File: src/rtl/ram_vec_pkg.sv
// Shared types for the RAM vector engine: operation codes and FSM states.
package ram_vec_pkg;

  typedef enum logic [1:0] {
    OP_ADD = 2'd0,
    OP_SUB = 2'd1,
    OP_AND = 2'd2,
    OP_XOR = 2'd3
  } op_e;

  typedef enum logic [1:0] {
    S_IDLE = 2'd0,
    S_RUN  = 2'd1,
    S_DONE = 2'd2
  } state_e;

endpackage

File: src/rtl/ram_vec_alu.sv
// Combinational element operator; flag is carry-out for ADD and borrow for SUB.
module ram_vec_alu
  import ram_vec_pkg::*;
#(
  parameter int DATA_WIDTH = 8
) (
  input  op_e                   op,
  input  logic [DATA_WIDTH-1:0] a,
  input  logic [DATA_WIDTH-1:0] b,
  output logic [DATA_WIDTH-1:0] result,
  output logic                  flag
);

  // One extra bit captures carry on add and borrow (a < b) on subtract.
  function automatic logic [DATA_WIDTH:0] add_ext(input logic [DATA_WIDTH-1:0] x,
                                                  input logic [DATA_WIDTH-1:0] y);
    return {1'b0, x} + {1'b0, y};
  endfunction

  function automatic logic [DATA_WIDTH:0] sub_ext(input logic [DATA_WIDTH-1:0] x,
                                                  input logic [DATA_WIDTH-1:0] y);
    return {1'b0, x} - {1'b0, y};
  endfunction

  logic [DATA_WIDTH:0] ext;

  always_comb begin
    ext    = '0;
    result = '0;
    flag   = 1'b0;
    unique case (op)
      OP_ADD: begin
        ext    = add_ext(a, b);
        result = ext[DATA_WIDTH-1:0];
        flag   = ext[DATA_WIDTH];
      end
      OP_SUB: begin
        ext    = sub_ext(a, b);
        result = ext[DATA_WIDTH-1:0];
        flag   = ext[DATA_WIDTH];
      end
      OP_AND: result = a & b;
      OP_XOR: result = a ^ b;
      default: result = '0;
    endcase
  end

endmodule

File: src/rtl/ram_vec_engine.sv
// Command-driven vector engine: mem[dst+i] = op(mem[src0+i], mem[src1+i]), one element per clock.
module ram_vec_engine
  import ram_vec_pkg::*;
#(
  parameter int ADDR_WIDTH = 3,
  parameter int DATA_WIDTH = 8
) (
  input  logic                  clk,
  input  logic                  rst_n,
  input  logic                  cmd_valid,
  output logic                  cmd_ready,
  input  logic [1:0]            cmd_op,
  input  logic [ADDR_WIDTH-1:0] cmd_src0,
  input  logic [ADDR_WIDTH-1:0] cmd_src1,
  input  logic [ADDR_WIDTH-1:0] cmd_dst,
  input  logic [ADDR_WIDTH:0]   cmd_len,
  output logic [ADDR_WIDTH-1:0] r_addr0,
  output logic [ADDR_WIDTH-1:0] r_addr1,
  input  logic [DATA_WIDTH-1:0] r_data0,
  input  logic [DATA_WIDTH-1:0] r_data1,
  output logic [ADDR_WIDTH-1:0] w_addr,
  output logic [DATA_WIDTH-1:0] w_data,
  output logic                  write_enable,
  output logic                  busy,
  output logic                  done,
  output logic                  ovf
);

  state_e                state_q, state_d;
  op_e                   op_q;
  logic [ADDR_WIDTH-1:0] src0_q, src1_q, dst_q;
  logic [ADDR_WIDTH:0]   len_q, idx_q;
  logic                  ovf_q;
  logic [DATA_WIDTH-1:0] alu_result;
  logic                  alu_flag;
  logic                  last_elem;

  ram_vec_alu #(.DATA_WIDTH(DATA_WIDTH)) u_alu (
    .op     (op_q),
    .a      (r_data0),
    .b      (r_data1),
    .result (alu_result),
    .flag   (alu_flag)
  );

  assign last_elem = (idx_q + {{ADDR_WIDTH{1'b0}}, 1'b1}) == len_q;

  always_comb begin
    state_d = state_q;
    unique case (state_q)
      S_IDLE: if (cmd_valid) state_d = (cmd_len == '0) ? S_DONE : S_RUN;
      S_RUN:  if (last_elem) state_d = S_DONE;
      S_DONE: state_d = S_IDLE;
      default: state_d = S_IDLE;
    endcase
  end

  // RAM-side outputs are pure decodes of state so reset silences them immediately.
  always_comb begin
    r_addr0      = '0;
    r_addr1      = '0;
    w_addr       = '0;
    w_data       = '0;
    write_enable = 1'b0;
    if (state_q == S_RUN) begin
      r_addr0      = src0_q + idx_q[ADDR_WIDTH-1:0];
      r_addr1      = src1_q + idx_q[ADDR_WIDTH-1:0];
      w_addr       = dst_q + idx_q[ADDR_WIDTH-1:0];
      w_data       = alu_result;
      write_enable = 1'b1;
    end
  end

  assign cmd_ready = (state_q == S_IDLE);
  assign busy      = (state_q != S_IDLE);
  assign done      = (state_q == S_DONE);
  assign ovf       = ovf_q;

  always_ff @(posedge clk or negedge rst_n) begin
    if (!rst_n) begin
      state_q <= S_IDLE;
      op_q    <= OP_ADD;
      src0_q  <= '0;
      src1_q  <= '0;
      dst_q   <= '0;
      len_q   <= '0;
      idx_q   <= '0;
      ovf_q   <= 1'b0;
    end else begin
      state_q <= state_d;
      unique case (state_q)
        S_IDLE: if (cmd_valid) begin
          op_q   <= op_e'(cmd_op);
          src0_q <= cmd_src0;
          src1_q <= cmd_src1;
          dst_q  <= cmd_dst;
          len_q  <= cmd_len;
          idx_q  <= '0;
          ovf_q  <= 1'b0;
        end
        S_RUN: begin
          idx_q <= idx_q + {{ADDR_WIDTH{1'b0}}, 1'b1};
          if (alu_flag) ovf_q <= 1'b1;
        end
        default: ;
      endcase
    end
  end

endmodule
File: config.mk
export PLATFORM = asap7
export DESIGN_NAME = ram_vec_engine
export DESIGN_NICKNAME = d
export VERILOG_FILES = /design/src/rtl/ram_vec_pkg.sv /design/src/rtl/ram_vec_alu.sv /design/src/rtl/ram_vec_engine.sv
export SDC_FILE = /design/constraint.sdc
export NUM_CORES = 1
export LEC_CHECK = 0
export BUFFER_PORTS_ARGS = -buffer_cell BUFx2_ASAP7_75t_R
export CORE_MARGIN = 1.5
export CORE_UTILIZATION = 48
export CORNER = BC
export CTS_CLUSTER_DIAMETER = 15
export CTS_CLUSTER_SIZE = 16
export DETAILED_ROUTE_END_ITERATION = 8
export GPL_TIMING_DRIVEN = 0
export PLACE_DENSITY = 0.8
export SLEW_MARGIN = 20
export SYNTH_ARGS = -nofsm -noshare
export SYNTH_HDL_FRONTEND = slang
export SYNTH_SLANG_ARGS = --single-unit
File: constraint.sdc
# times in ps, capacitances in fF
create_clock -name clk -period 540 [get_ports clk]
set_input_delay 54 -clock clk [delete_from_list [all_inputs] [get_ports clk]]
set_output_delay 54 -clock clk [all_outputs]
set_load 2 [all_outputs]
==> metrics.cfg, run 1 <==
[setup_path]
reg2reg_to = ovf$_DFFE_PN0P_
crit_start = r_data0[0]
path_max_fanout = 5
reg2reg_slack_ps = 331
timing.rr.start = state_q[0]$_DFFE_PN0P_
arrival_ps = 281
cp-start-kind = primary input
r2r_cells = 6
cp-end-kind = primary output
path_class = in -> out
crit_required_ps = 486

[placed_design]
hpwlAfterDp_um = 625.8
gp_congestion = 0.5209
placed_cell_area_um2 = 42.63
pre_cts_ws_ps = 205.0
io_buffers = 50
dp.cells = 424

[run]
maxCapViolCount = 0

[sta]
setup_ws_ps = 205.5
setup_viol = 0
finalCritPeriodShare = 0.6195
hold_viol_final = 0
drv_slew = 0
min_period_ps = 334.5
worstMarginPinSlew_ps = 71.87
slew_headroom = 0.7754
hold_ws_ps = 22.04
timing.fmax_ghz = 2.989
fin_setup_tns_ps = 0
rsz0062_at_grt = false
finClkSkew_ps = 4.385

[run_status]
status = completed

[cells_and_area]
fin_cells = 428
drive_above_1_share = 0.4262
design_area_um2 = 43.03
final_nets = 407
syn2layout_area_growth_pct = 18.66
fill_cells = 409
n_antenna_cell = 0

[hold_path]
hp-class = in -> async

[synth]
ys_types = 34
ys.flop_type = DFFASRHQNx1
seq_area_frac_synth = 0.2300
syn_inst = 291
synth_most_common_cell = INVx1
yosys_warnings = 1
yosys.area.top_type_share = 0.2300
syn_area_um2 = 36.26
synth_area_per_cell_um2 = 0.1246
yosys-top-cells-count = INVx1, AO21x1, NOR2x1
synth_async_sr_flop_share = 1.000
synthTopCellsByArea = DFFASRHQNx1, AO21x1, NOR2x1
synth_seq_cells = 22
yosys.area.top_type = DFFASRHQNx1

[floorplan]
die_w_um = 11.69
chipHeight_um = 11.69
rows = 31
die_area_um2 = 136.7
io_pins = 56
start_util = 0.5014
fp.coreArea_um2 = 72.32

[global_routing]
grt_pass1_vias = 2628
grt_max_degree = 23
grt_pass1_wl_um = 1245
gr-total-overflow = 0
track_usage = 0.06831

[route]
vias = 2860
wl_per_cell_um = 1.811
ant_nets = 0
first_pass_iters = 4
drc = 0
routed_wirelength_um = 775
drtIter0Drc = 66
via_per_inst = 6.682

[clocking]
cts_hold_buf = 0
cts_post_setup_buffers_inserted = 0
cts.clk_slew.worst_paths_ps = 29
htree_levels = 1
cts.sinks = 22
cts_tree = done
clock_latency_ps = 36
cts_buffers = 3
cts_resized = 0
cts-root-buf = BUFx2
clockBufferDepth = 2

[pwr]
powerDensity_nw_per_um2 = 13700
peakVddDrop_mv = 2.981
p_leak_nw = 24.48

where the power goes:
group / switching (mW) / internal (mW) / total (mW)
combinational: 0.203 / 0.222 / 0.425
clock: 0.0193 / 0.0159 / 0.0352
sequential: 0.0286 / 0.100 / 0.129
total: 0.251 / 0.338 / 0.589
state kept, by name, summed over array words and instances, names as in the netlist:
signal   count
src1_q       3
src0_q       3
dst_q        3
op_q         2
ovf          1
state_q      2
idx_q        4
len_q        4
worst max-delay path by stage:
stage                      to  slack (ps)  cells after the start
finish              w_data[7]         205                     12
CTS                 w_data[7]         205                     12
global route        w_data[7]         197                     12
floorplan           w_data[7]         253                     10
global placement    w_data[7]         210                     12
detailed placement  w_data[7]         205                     12
layout by cell type (no fill, tap or decap), drive strengths merged:
cell type / count
AND2: 18
AND3: 16
AND4: 5
AO21: 32
AO211: 2
AO221: 1
AO31: 2
AO32: 4
AO33: 1
AOI21: 1
AOI211: 3
AOI221: 2
BUF: 71
DFFASRHQN: 22
FA: 6
INV: 35
MAJ: 13
NAND2: 16
NOR2: 25
OA21: 12
OA211: 8
OA221: 1
OA31: 5
OAI21: 7
OAI22: 1
OR2: 3
OR3: 7
OR4: 3
TIEHI: 22
XNOR2: 11
XOR2: 11
worst max-delay path, stage by stage:
cell and delay [ps]:
BUFx2 15, AND2x2 20, FAx1 17, INVx1 15, FAx1 25, INVx1 13
MAJx2 21, MAJx2 25, OAI21x1 11, AND4x1 24, OA31x2 23, BUFx2 15
area by class of cell:
cell class              count  area (um2)  share of cell area
plain buffers              17       1.618             0.03761
clock buffers               4      0.3937            0.009149
inverters                  35       1.531             0.03558
multi-input cells         216       24.73              0.5747
flip-flops and latches     22       8.340              0.1938
well taps                  62       1.808             0.04202
tie cells                  22      0.9623             0.02237
repair buffers             50       3.645             0.08472
layer usage:
layer  vias up  GRT usage  routed length, um
M1        1107          -                  -
M2        1509     0.1544                282
M3         207     0.1405                373
M4          37    0.01783                 81
M5           0    0.01779                 37
M6           0          0                  0
M7           -          0                  0
cells by family after synthesis:
family | after synthesis | share of synthesized area
adder cells (fa/ha/maj) | 19 | 0.08082
other | 1 | 0.001206
buffers and inverters | 52 | 0.08685
flip-flops | 22 | 0.2300
AND/OR/NAND/NOR | 93 | 0.2276
XOR/XNOR | 22 | 0.09811
AO/OA/AOI/OAI | 82 | 0.2754
stage by stage:
stage,power [mW],utilization
5_1_grt,0.6123,0.5950
2_1_floorplan,0.4740,-
3_5_place_dp,0.5569,0.5895
3_3_place_gp,0.5525,0.5895
4_1_cts,0.5913,0.5950
6_report,0.5893,0.5950
Power figures use the tool's default switching activity.
==> run 2, diff against run 1 <==
- PLACE_DENSITY: 0.8 -> 0.83
- clock period: 540 -> 290 ps (I/O delays scaled with it)
==> run 2 against run 1 <==
  * Flip-flop and latch count unchanged
  * First-iteration DRC count fell by 29%
  * Combinational power grew 87%
  * Clock power increased by 34%
  * Critical path type unchanged
  * Die area did not move
==> metrics.cfg, run 2 (same netlist as run 1, synthesis figures left out) <==
[setup_path]
path_max_fanout = 5  ; unchanged
path_class = in -> out
crit_required_ps = 261  ; -225 ps
cp-end-kind = primary output
cp_slowest_cell = MAJx2
slowest_delay_ps = 24  ; about the same
path_cells = BUFx2, AND2x2, FAx1, INVx1, FAx1, INVx1, MAJx2, MAJx2, OAI21x1, AND4x1, OA31x2, BUFx2
crit_buf_inv = 4  ; unchanged
arrival_ps = 251  ; -30 ps
cp-start-kind = primary input
path_delay_family = adder cells

[pwr]
p_leak_nw = 24.52  ; +0.14%
powerDensity_nw_per_um2 = 25110  ; +83%
p_total_mw = 1.081  ; +84%
peakVddDrop_mv = 5.204  ; +75%

[clocking]
cts-root-buf = BUFx2
cts_buffers = 3  ; unchanged
clock_latency_ps = 34  ; -2 ps
clockBufferDepth = 2  ; unchanged
cts.clk_slew.worst_paths_ps = 25  ; -4 ps
cts_tree = done
cts.sinks = 22  ; unchanged
htree_levels = 1  ; unchanged

[route]
via_per_inst = 6.748  ; +0.99%
vias = 2895  ; +1.2%
wl_per_cell_um = 1.762  ; -2.7%
routed_wirelength_um = 756  ; -2.5%
ant_nets = 0  ; unchanged
drc = 0  ; unchanged
first_pass_iters = 2  ; -2
drtIter0Drc = 47  ; -29%

[floorplan]
fp.coreArea_um2 = 72.32  ; unchanged
chipHeight_um = 11.69  ; unchanged
die_area_um2 = 136.7  ; unchanged
io_pins = 56  ; unchanged
die_w_um = 11.69  ; unchanged
rows = 31  ; unchanged
start_util = 0.5014  ; unchanged

[run_status]
status = completed

[cells_and_area]
final_cell_mix = BUFx2, INVx1, AO21x1, NOR2x1
reg.largest.list = idx_q: 4 flops, len_q: 4 flops
n_antenna_cell = 0  ; unchanged
mostFrequentLayoutCell = BUFx2
drive_above_1_share = 0.4305  ; +0.004288
post-route-util = 0.5956  ; +0.0006050
final_nets = 409  ; +0.49%
syn2layout_area_growth_pct = 18.78

[sta]
finalCritPeriodShare = 0.9639
setup_viol = 0  ; unchanged
min_period_ps = 279.5
rsz0062_at_grt = false
fin_setup_tns_ps = 0  ; unchanged
finClkSkew_ps = 2.226  ; -2.159 ps
slew_headroom = 0.7674  ; -0.007993
worstMarginPinSlew_ps = 74.43  ; +2.558 ps
drv_slew = 0  ; unchanged
hold_viol_final = 0  ; unchanged
timing.fmax_ghz = 3.577

[hold_path]
hp-class = in -> reg

[global_routing]
grt_pass1_vias = 2690  ; +2.4%
grt_pass1_wl_um = 1234  ; -0.88%
grt_max_degree = 23  ; unchanged
track_usage = 0.06750  ; -0.0008083
gr-total-overflow = 0  ; unchanged

[run]
maxCapViolCount = 0  ; unchanged

[placed_design]
io_buffers = 50  ; unchanged
hpwlAfterDp_um = 609.8  ; -2.6%
gp_congestion = 0.5143  ; -1.3%

-- run 2: changes by cell type in the layout (fill, tap and decap cells not counted) --
cell / previous run / this run
BUFx3: 1 / 2
BUFx8: 1 / 0
NAND2x1: 16 / 15
BUFx2: 64 / 65
NAND2x2: 0 / 1
-- run 2: power by group --
part	internal, mW	switching [mW]
logic	0.415	0.379
clock network	0.0142	0.0328
registers	0.186	0.0535
total	0.616	0.466
-- run 2: repair_timing --
action | in CTS | in global routing
gates resized for setup | 0 | 1
endpoints found under the hold margin | 0 | 4
endpoints found under the setup margin | 0 | 3
hold buffers | 0 | 1
setup buffers | 0 | 1
-- run 2: routing by layer --
metal  vias up  track usage  routed length, um
M1        1108            -                  -
M2        1568       0.1474                268
M3         178       0.1399                373
M4          41      0.02046                 73
M5           0      0.01929                 41
M6           0            0                  0
M7           -            0                  0
-- run 2: metrics by stage --
step / hold WS [ps] / instance area (um2) / setup slack (ps) / cells
finish: 4.015 / 43.07 / 10.46 / 429
global placement: 40.37 / 42.63 / 10.52 / 424
global route: 1.748 / 43.07 / 2.123 / 429
floorplan: 12.10 / 37.18 / 53.46 / 312
CTS: 0.8777 / 42.85 / 6.323 / 427
detailed placement: 40.78 / 42.63 / 9.011 / 424
-- run 2: final timing paths --
kind	from	endpoint	slack, ps	cells past startpoint
worst min register to register	idx_q[3]$_DFFE_PN0P_	idx_q[3]$_DFFE_PN0P_	46	1
worst min-delay path	cmd_src1[2]	src1_q[2]$_DFFE_PN0P_	4	2
min in group asynchronous	rst_n	idx_q[0]$_DFFE_PN0P_	11	2
worst max register to register	state_q[0]$_DFFE_PN0P_	ovf$_DFFE_PN0P_	91	6
max in group asynchronous	rst_n	src1_q[0]$_DFFE_PN0P_	260	2
worst max-delay path	r_data0[0]	w_data[7]	10	12
-- run 2: layout make-up --
class                   instances  area (um2)
fillers                       396       29.25
multi-input cells             216       24.79
flip-flops and latches         22       8.340
plain buffers                  17       1.618
inverters                      35       1.531
repair buffers                 52       3.805
tie cells                      22      0.9623
well taps                      62       1.808
clock buffers                   3      0.2187
==> run 3, diff against run 2 <==
- SYNTH_HIERARCHICAL: not set -> 1
- SYNTH_MINIMUM_KEEP_SIZE: not set -> 0
==> run 3 against run 2 <==
  * Fmax decreased by 2.3%
  * Sequential power about the same
  * Clock power increased by 14%
  * Global-route usage decreased by 0.13 points
  * Clock skew increased by 0.69 ps
  * Die area decreased by 2.2%
  * Critical path type unchanged
  * Final area decreased by 0.51%
  * Flip-flop and latch count unchanged
  * Largest cell class unchanged
  * Synthesized cell count decreased by 2.1%
  * Area after synthesis decreased by 3.0%
==> metrics.cfg, run 3 <==
[setup_path]
path_class = in -> out
cp-end-kind = primary output
arrival_ps = 257  ; +7 ps
crit_required_ps = 261  ; about the same
cp-start-kind = primary input
path_max_fanout = 4  ; -1

[sta]
hold_viol_final = 0  ; unchanged
worstMarginPinSlew_ps = 73.52  ; -0.9065 ps
finClkSkew_ps = 2.913  ; +0.6869 ps
finalCritPeriodShare = 0.9869  ; +0.02292
setup_viol = 0  ; unchanged
drv_slew = 0  ; unchanged
rsz0062_at_grt = true
timing.fmax_ghz = 3.494  ; -2.3%
hold_ws_ps = 1.557  ; -2.459 ps
min_period_ps = 286.2  ; +6.646 ps
fin_setup_tns_ps = 0  ; unchanged
slew_headroom = 0.7702  ; +0.002833

[synth]
synth_seq_cells = 22  ; unchanged
syn_inst = 285  ; -2.1%
synthTopCellsByArea = DFFASRHQNx1, NOR2x1, AO21x1
ys_types = 39  ; +15%
ys.flop_type = DFFASRHQNx1
yosys.area.top_type_share = 0.2370  ; +0.007053
yosys_warnings = 33  ; +32
synth_area_per_cell_um2 = 0.1234  ; -0.93%
synth_most_common_cell = NOR2x1
seq_area_frac_synth = 0.2370  ; +0.007053
synth_async_sr_flop_share = 1.000  ; unchanged
syn_area_um2 = 35.18  ; -3.0%
yosys-top-cells-count = NOR2x1, AO21x1, INVx1
yosys.area.top_type = DFFASRHQNx1

[route]
drc = 0  ; unchanged
vias = 2842  ; -1.8%
ant_nets = 0  ; unchanged
routed_wirelength_um = 734  ; -2.9%
wl_per_cell_um = 1.711  ; -2.9%
drtIter0Drc = 44  ; -6.4%
via_per_inst = 6.625  ; -1.8%
first_pass_iters = 2  ; unchanged

[clocking]
cts.clk_slew.worst_paths_ps = 29  ; +3 ps
clockBufferDepth = 2  ; unchanged
cts_buffers = 3  ; unchanged
cts-root-buf = BUFx2
cts.sinks = 22  ; unchanged
htree_levels = 1  ; unchanged
cts_tree = done
clock_latency_ps = 36  ; +2 ps

[cells_and_area]
syn2layout_area_growth_pct = 21.80
mostFrequentLayoutCell = BUFx2
drive_above_1_share = 0.4387  ; +0.008174
fill_cells = 400  ; +1.0%
post-route-util = 0.6000  ; +0.004476
n_antenna_cell = 0  ; unchanged
final_cell_mix = BUFx2, NOR2x1, INVx1, AO21x1
reg.largest.list = idx_q: 4 flops, len_q: 4 flops
final_nets = 408  ; -0.24%

[global_routing]
grt_busiest_layer = M2
grtUsagem2 = 0.1562  ; +0.008848
gr-usage-m3 = 0.1292  ; -0.01064
grt_pass1_vias = 2578  ; -4.2%
grt_pass1_wl_um = 1207  ; -2.2%
m4_usage = 0.01596  ; -0.004498
track_usage = 0.06618  ; -0.001326
gr-total-overflow = 0  ; unchanged
grt_max_degree = 23  ; unchanged

[floorplan]
die_area_um2 = 133.7  ; -2.2%
start_util = 0.4927  ; -0.008748
chipHeight_um = 11.56  ; -1.1%
fp.coreArea_um2 = 71.41  ; -1.3%
rows = 31  ; unchanged
io_pins = 56  ; unchanged
die_w_um = 11.56  ; -1.1%

[pwr]
p_int_uw = 670.4  ; +8.9%
p_leak_nw = 25.44  ; +3.8%
switching_power_uw = 505.1  ; +8.5%
peakVddDrop_mv = 5.210  ; +0.12%
p_seq_frac = 0.207  ; -0.015
p_total_mw = 1.176  ; +8.7%
combPwrFrac = 0.747  ; +0.012
clockPowerShare = 0.046  ; +0.003
netSwitchingFraction = 0.4297  ; -0.0008697
powerDensity_nw_per_um2 = 27430  ; +9.3%

[run]
maxCapViolCount = 0  ; unchanged

[placed_design]
hpwlAfterDp_um = 595.9  ; -2.3%
gp_congestion = 0.5484  ; +6.6%
io_buffers = 51  ; +2.0%

[run_status]
status = completed

[hold_path]
hp-class = in -> reg

## run 3: cell count changes after synthesis, sizes merged, moves of 5 or more
cell / change
OA211: -6
NOR2: +8
NAND2: -9
AND3: +7
OA31: -5
INV: -6
## run 3: path summary, 6_finish.rpt
kind                                              from  cells past startpoint                      to  slack [ps]
min in group asynchronous                        rst_n                      2  state_q[1]$_DFFE_PN0P_           7
worst min-delay path                       cmd_src1[1]                      2   src1_q[1]$_DFFE_PN0P_           2
worst max register to register  state_q[0]$_DFFE_PN0P_                      6    idx_q[3]$_DFFE_PN0P_         123
worst max-delay path                        r_data0[0]                     13               w_data[7]           4
max in group asynchronous                        rst_n                      2    dst_q[2]$_DFFE_PN0P_         263
worst min register to register     op_q[0]$_DFFE_PN0P_                      2     op_q[0]$_DFFE_PN0P_          53
## run 3: what timing repair did
item,4_1_cts,5_1_grt
endpoints found under the hold margin,10,0
hold buffers,1,0
pin swaps,7,3
setup endpoints to repair,2,2
setup buffers,3,2
resized for setup,9,3
## run 3: routing by layer
| metal | up-vias | wire [um] | share of wire |
|---|---|---|---|
| M1 | 1093 | - | - |
| M2 | 1516 | 289 | 0.39 |
| M3 | 198 | 336 | 0.46 |
| M4 | 35 | 71 | 0.097 |
| M5 | 0 | 37 | 0.050 |
| M6 | 0 | 0 | 0 |
| M7 | - | 0 | 0 |
## run 3: metrics by stage
stage          worst slack (ps)  std cells  area [um2]
6_report                  3.810        429       42.85
5_1_grt                  -3.188        429       42.85
4_1_cts                  0.6235        427       42.62
3_5_place_dp             -19.73        419       41.63
3_3_place_gp             -19.39        419       41.63
2_1_floorplan             26.79        306       36.10
## run 3: kinds of logic (layout without fill, tap and decap cells)
kind of cell,after synthesis,after routing,synth area share
flops,22,22,0.2370
simple gates,105,105,0.2677
other cells,1,22,0.001243
compound gates,70,70,0.2196
xor+xnor,25,25,0.1148
fa+ha+maj,15,15,0.06838
buf+inv,47,108,0.09117
## run 3: area by class of cell
cell class	instances	area, um2	area share
Timing Repair Buffer	57	4.593	0.1072
Tie cell	22	0.9623	0.02246
Inverter	29	1.298	0.03028
Buffer	18	1.910	0.04457
Clock buffer	3	0.2187	0.005104
Tap cell	62	1.808	0.04219
Clock inverter	1	0.07290	0.001701
Sequential cell	22	8.340	0.1946
Multi-Input combinational cell	215	23.65	0.5519
## run 3: power groups by stage
stage | Combinational [mW] | Sequential, mW | Clock [mW]
2_1_floorplan | 0.721 | 0.239 | 0
3_3_place_gp | 0.863 | 0.246 | 0
3_5_place_dp | 0.872 | 0.247 | 0
4_1_cts | 0.879 | 0.243 | 0.0530
5_1_grt | 0.917 | 0.247 | 0.0558
6_report | 0.879 | 0.243 | 0.0538
## run 3: worst max-delay path, stage by stage
cell     delay, ps
BUFx12f         10
AND2x4          14
FAx1            16
INVx1           15
FAx1            22
INVx1           13
MAJx2           21
MAJx2           21
AND5x1          17
OR4x1           24
OR4x1           25
AND3x1          14
BUFx3           14
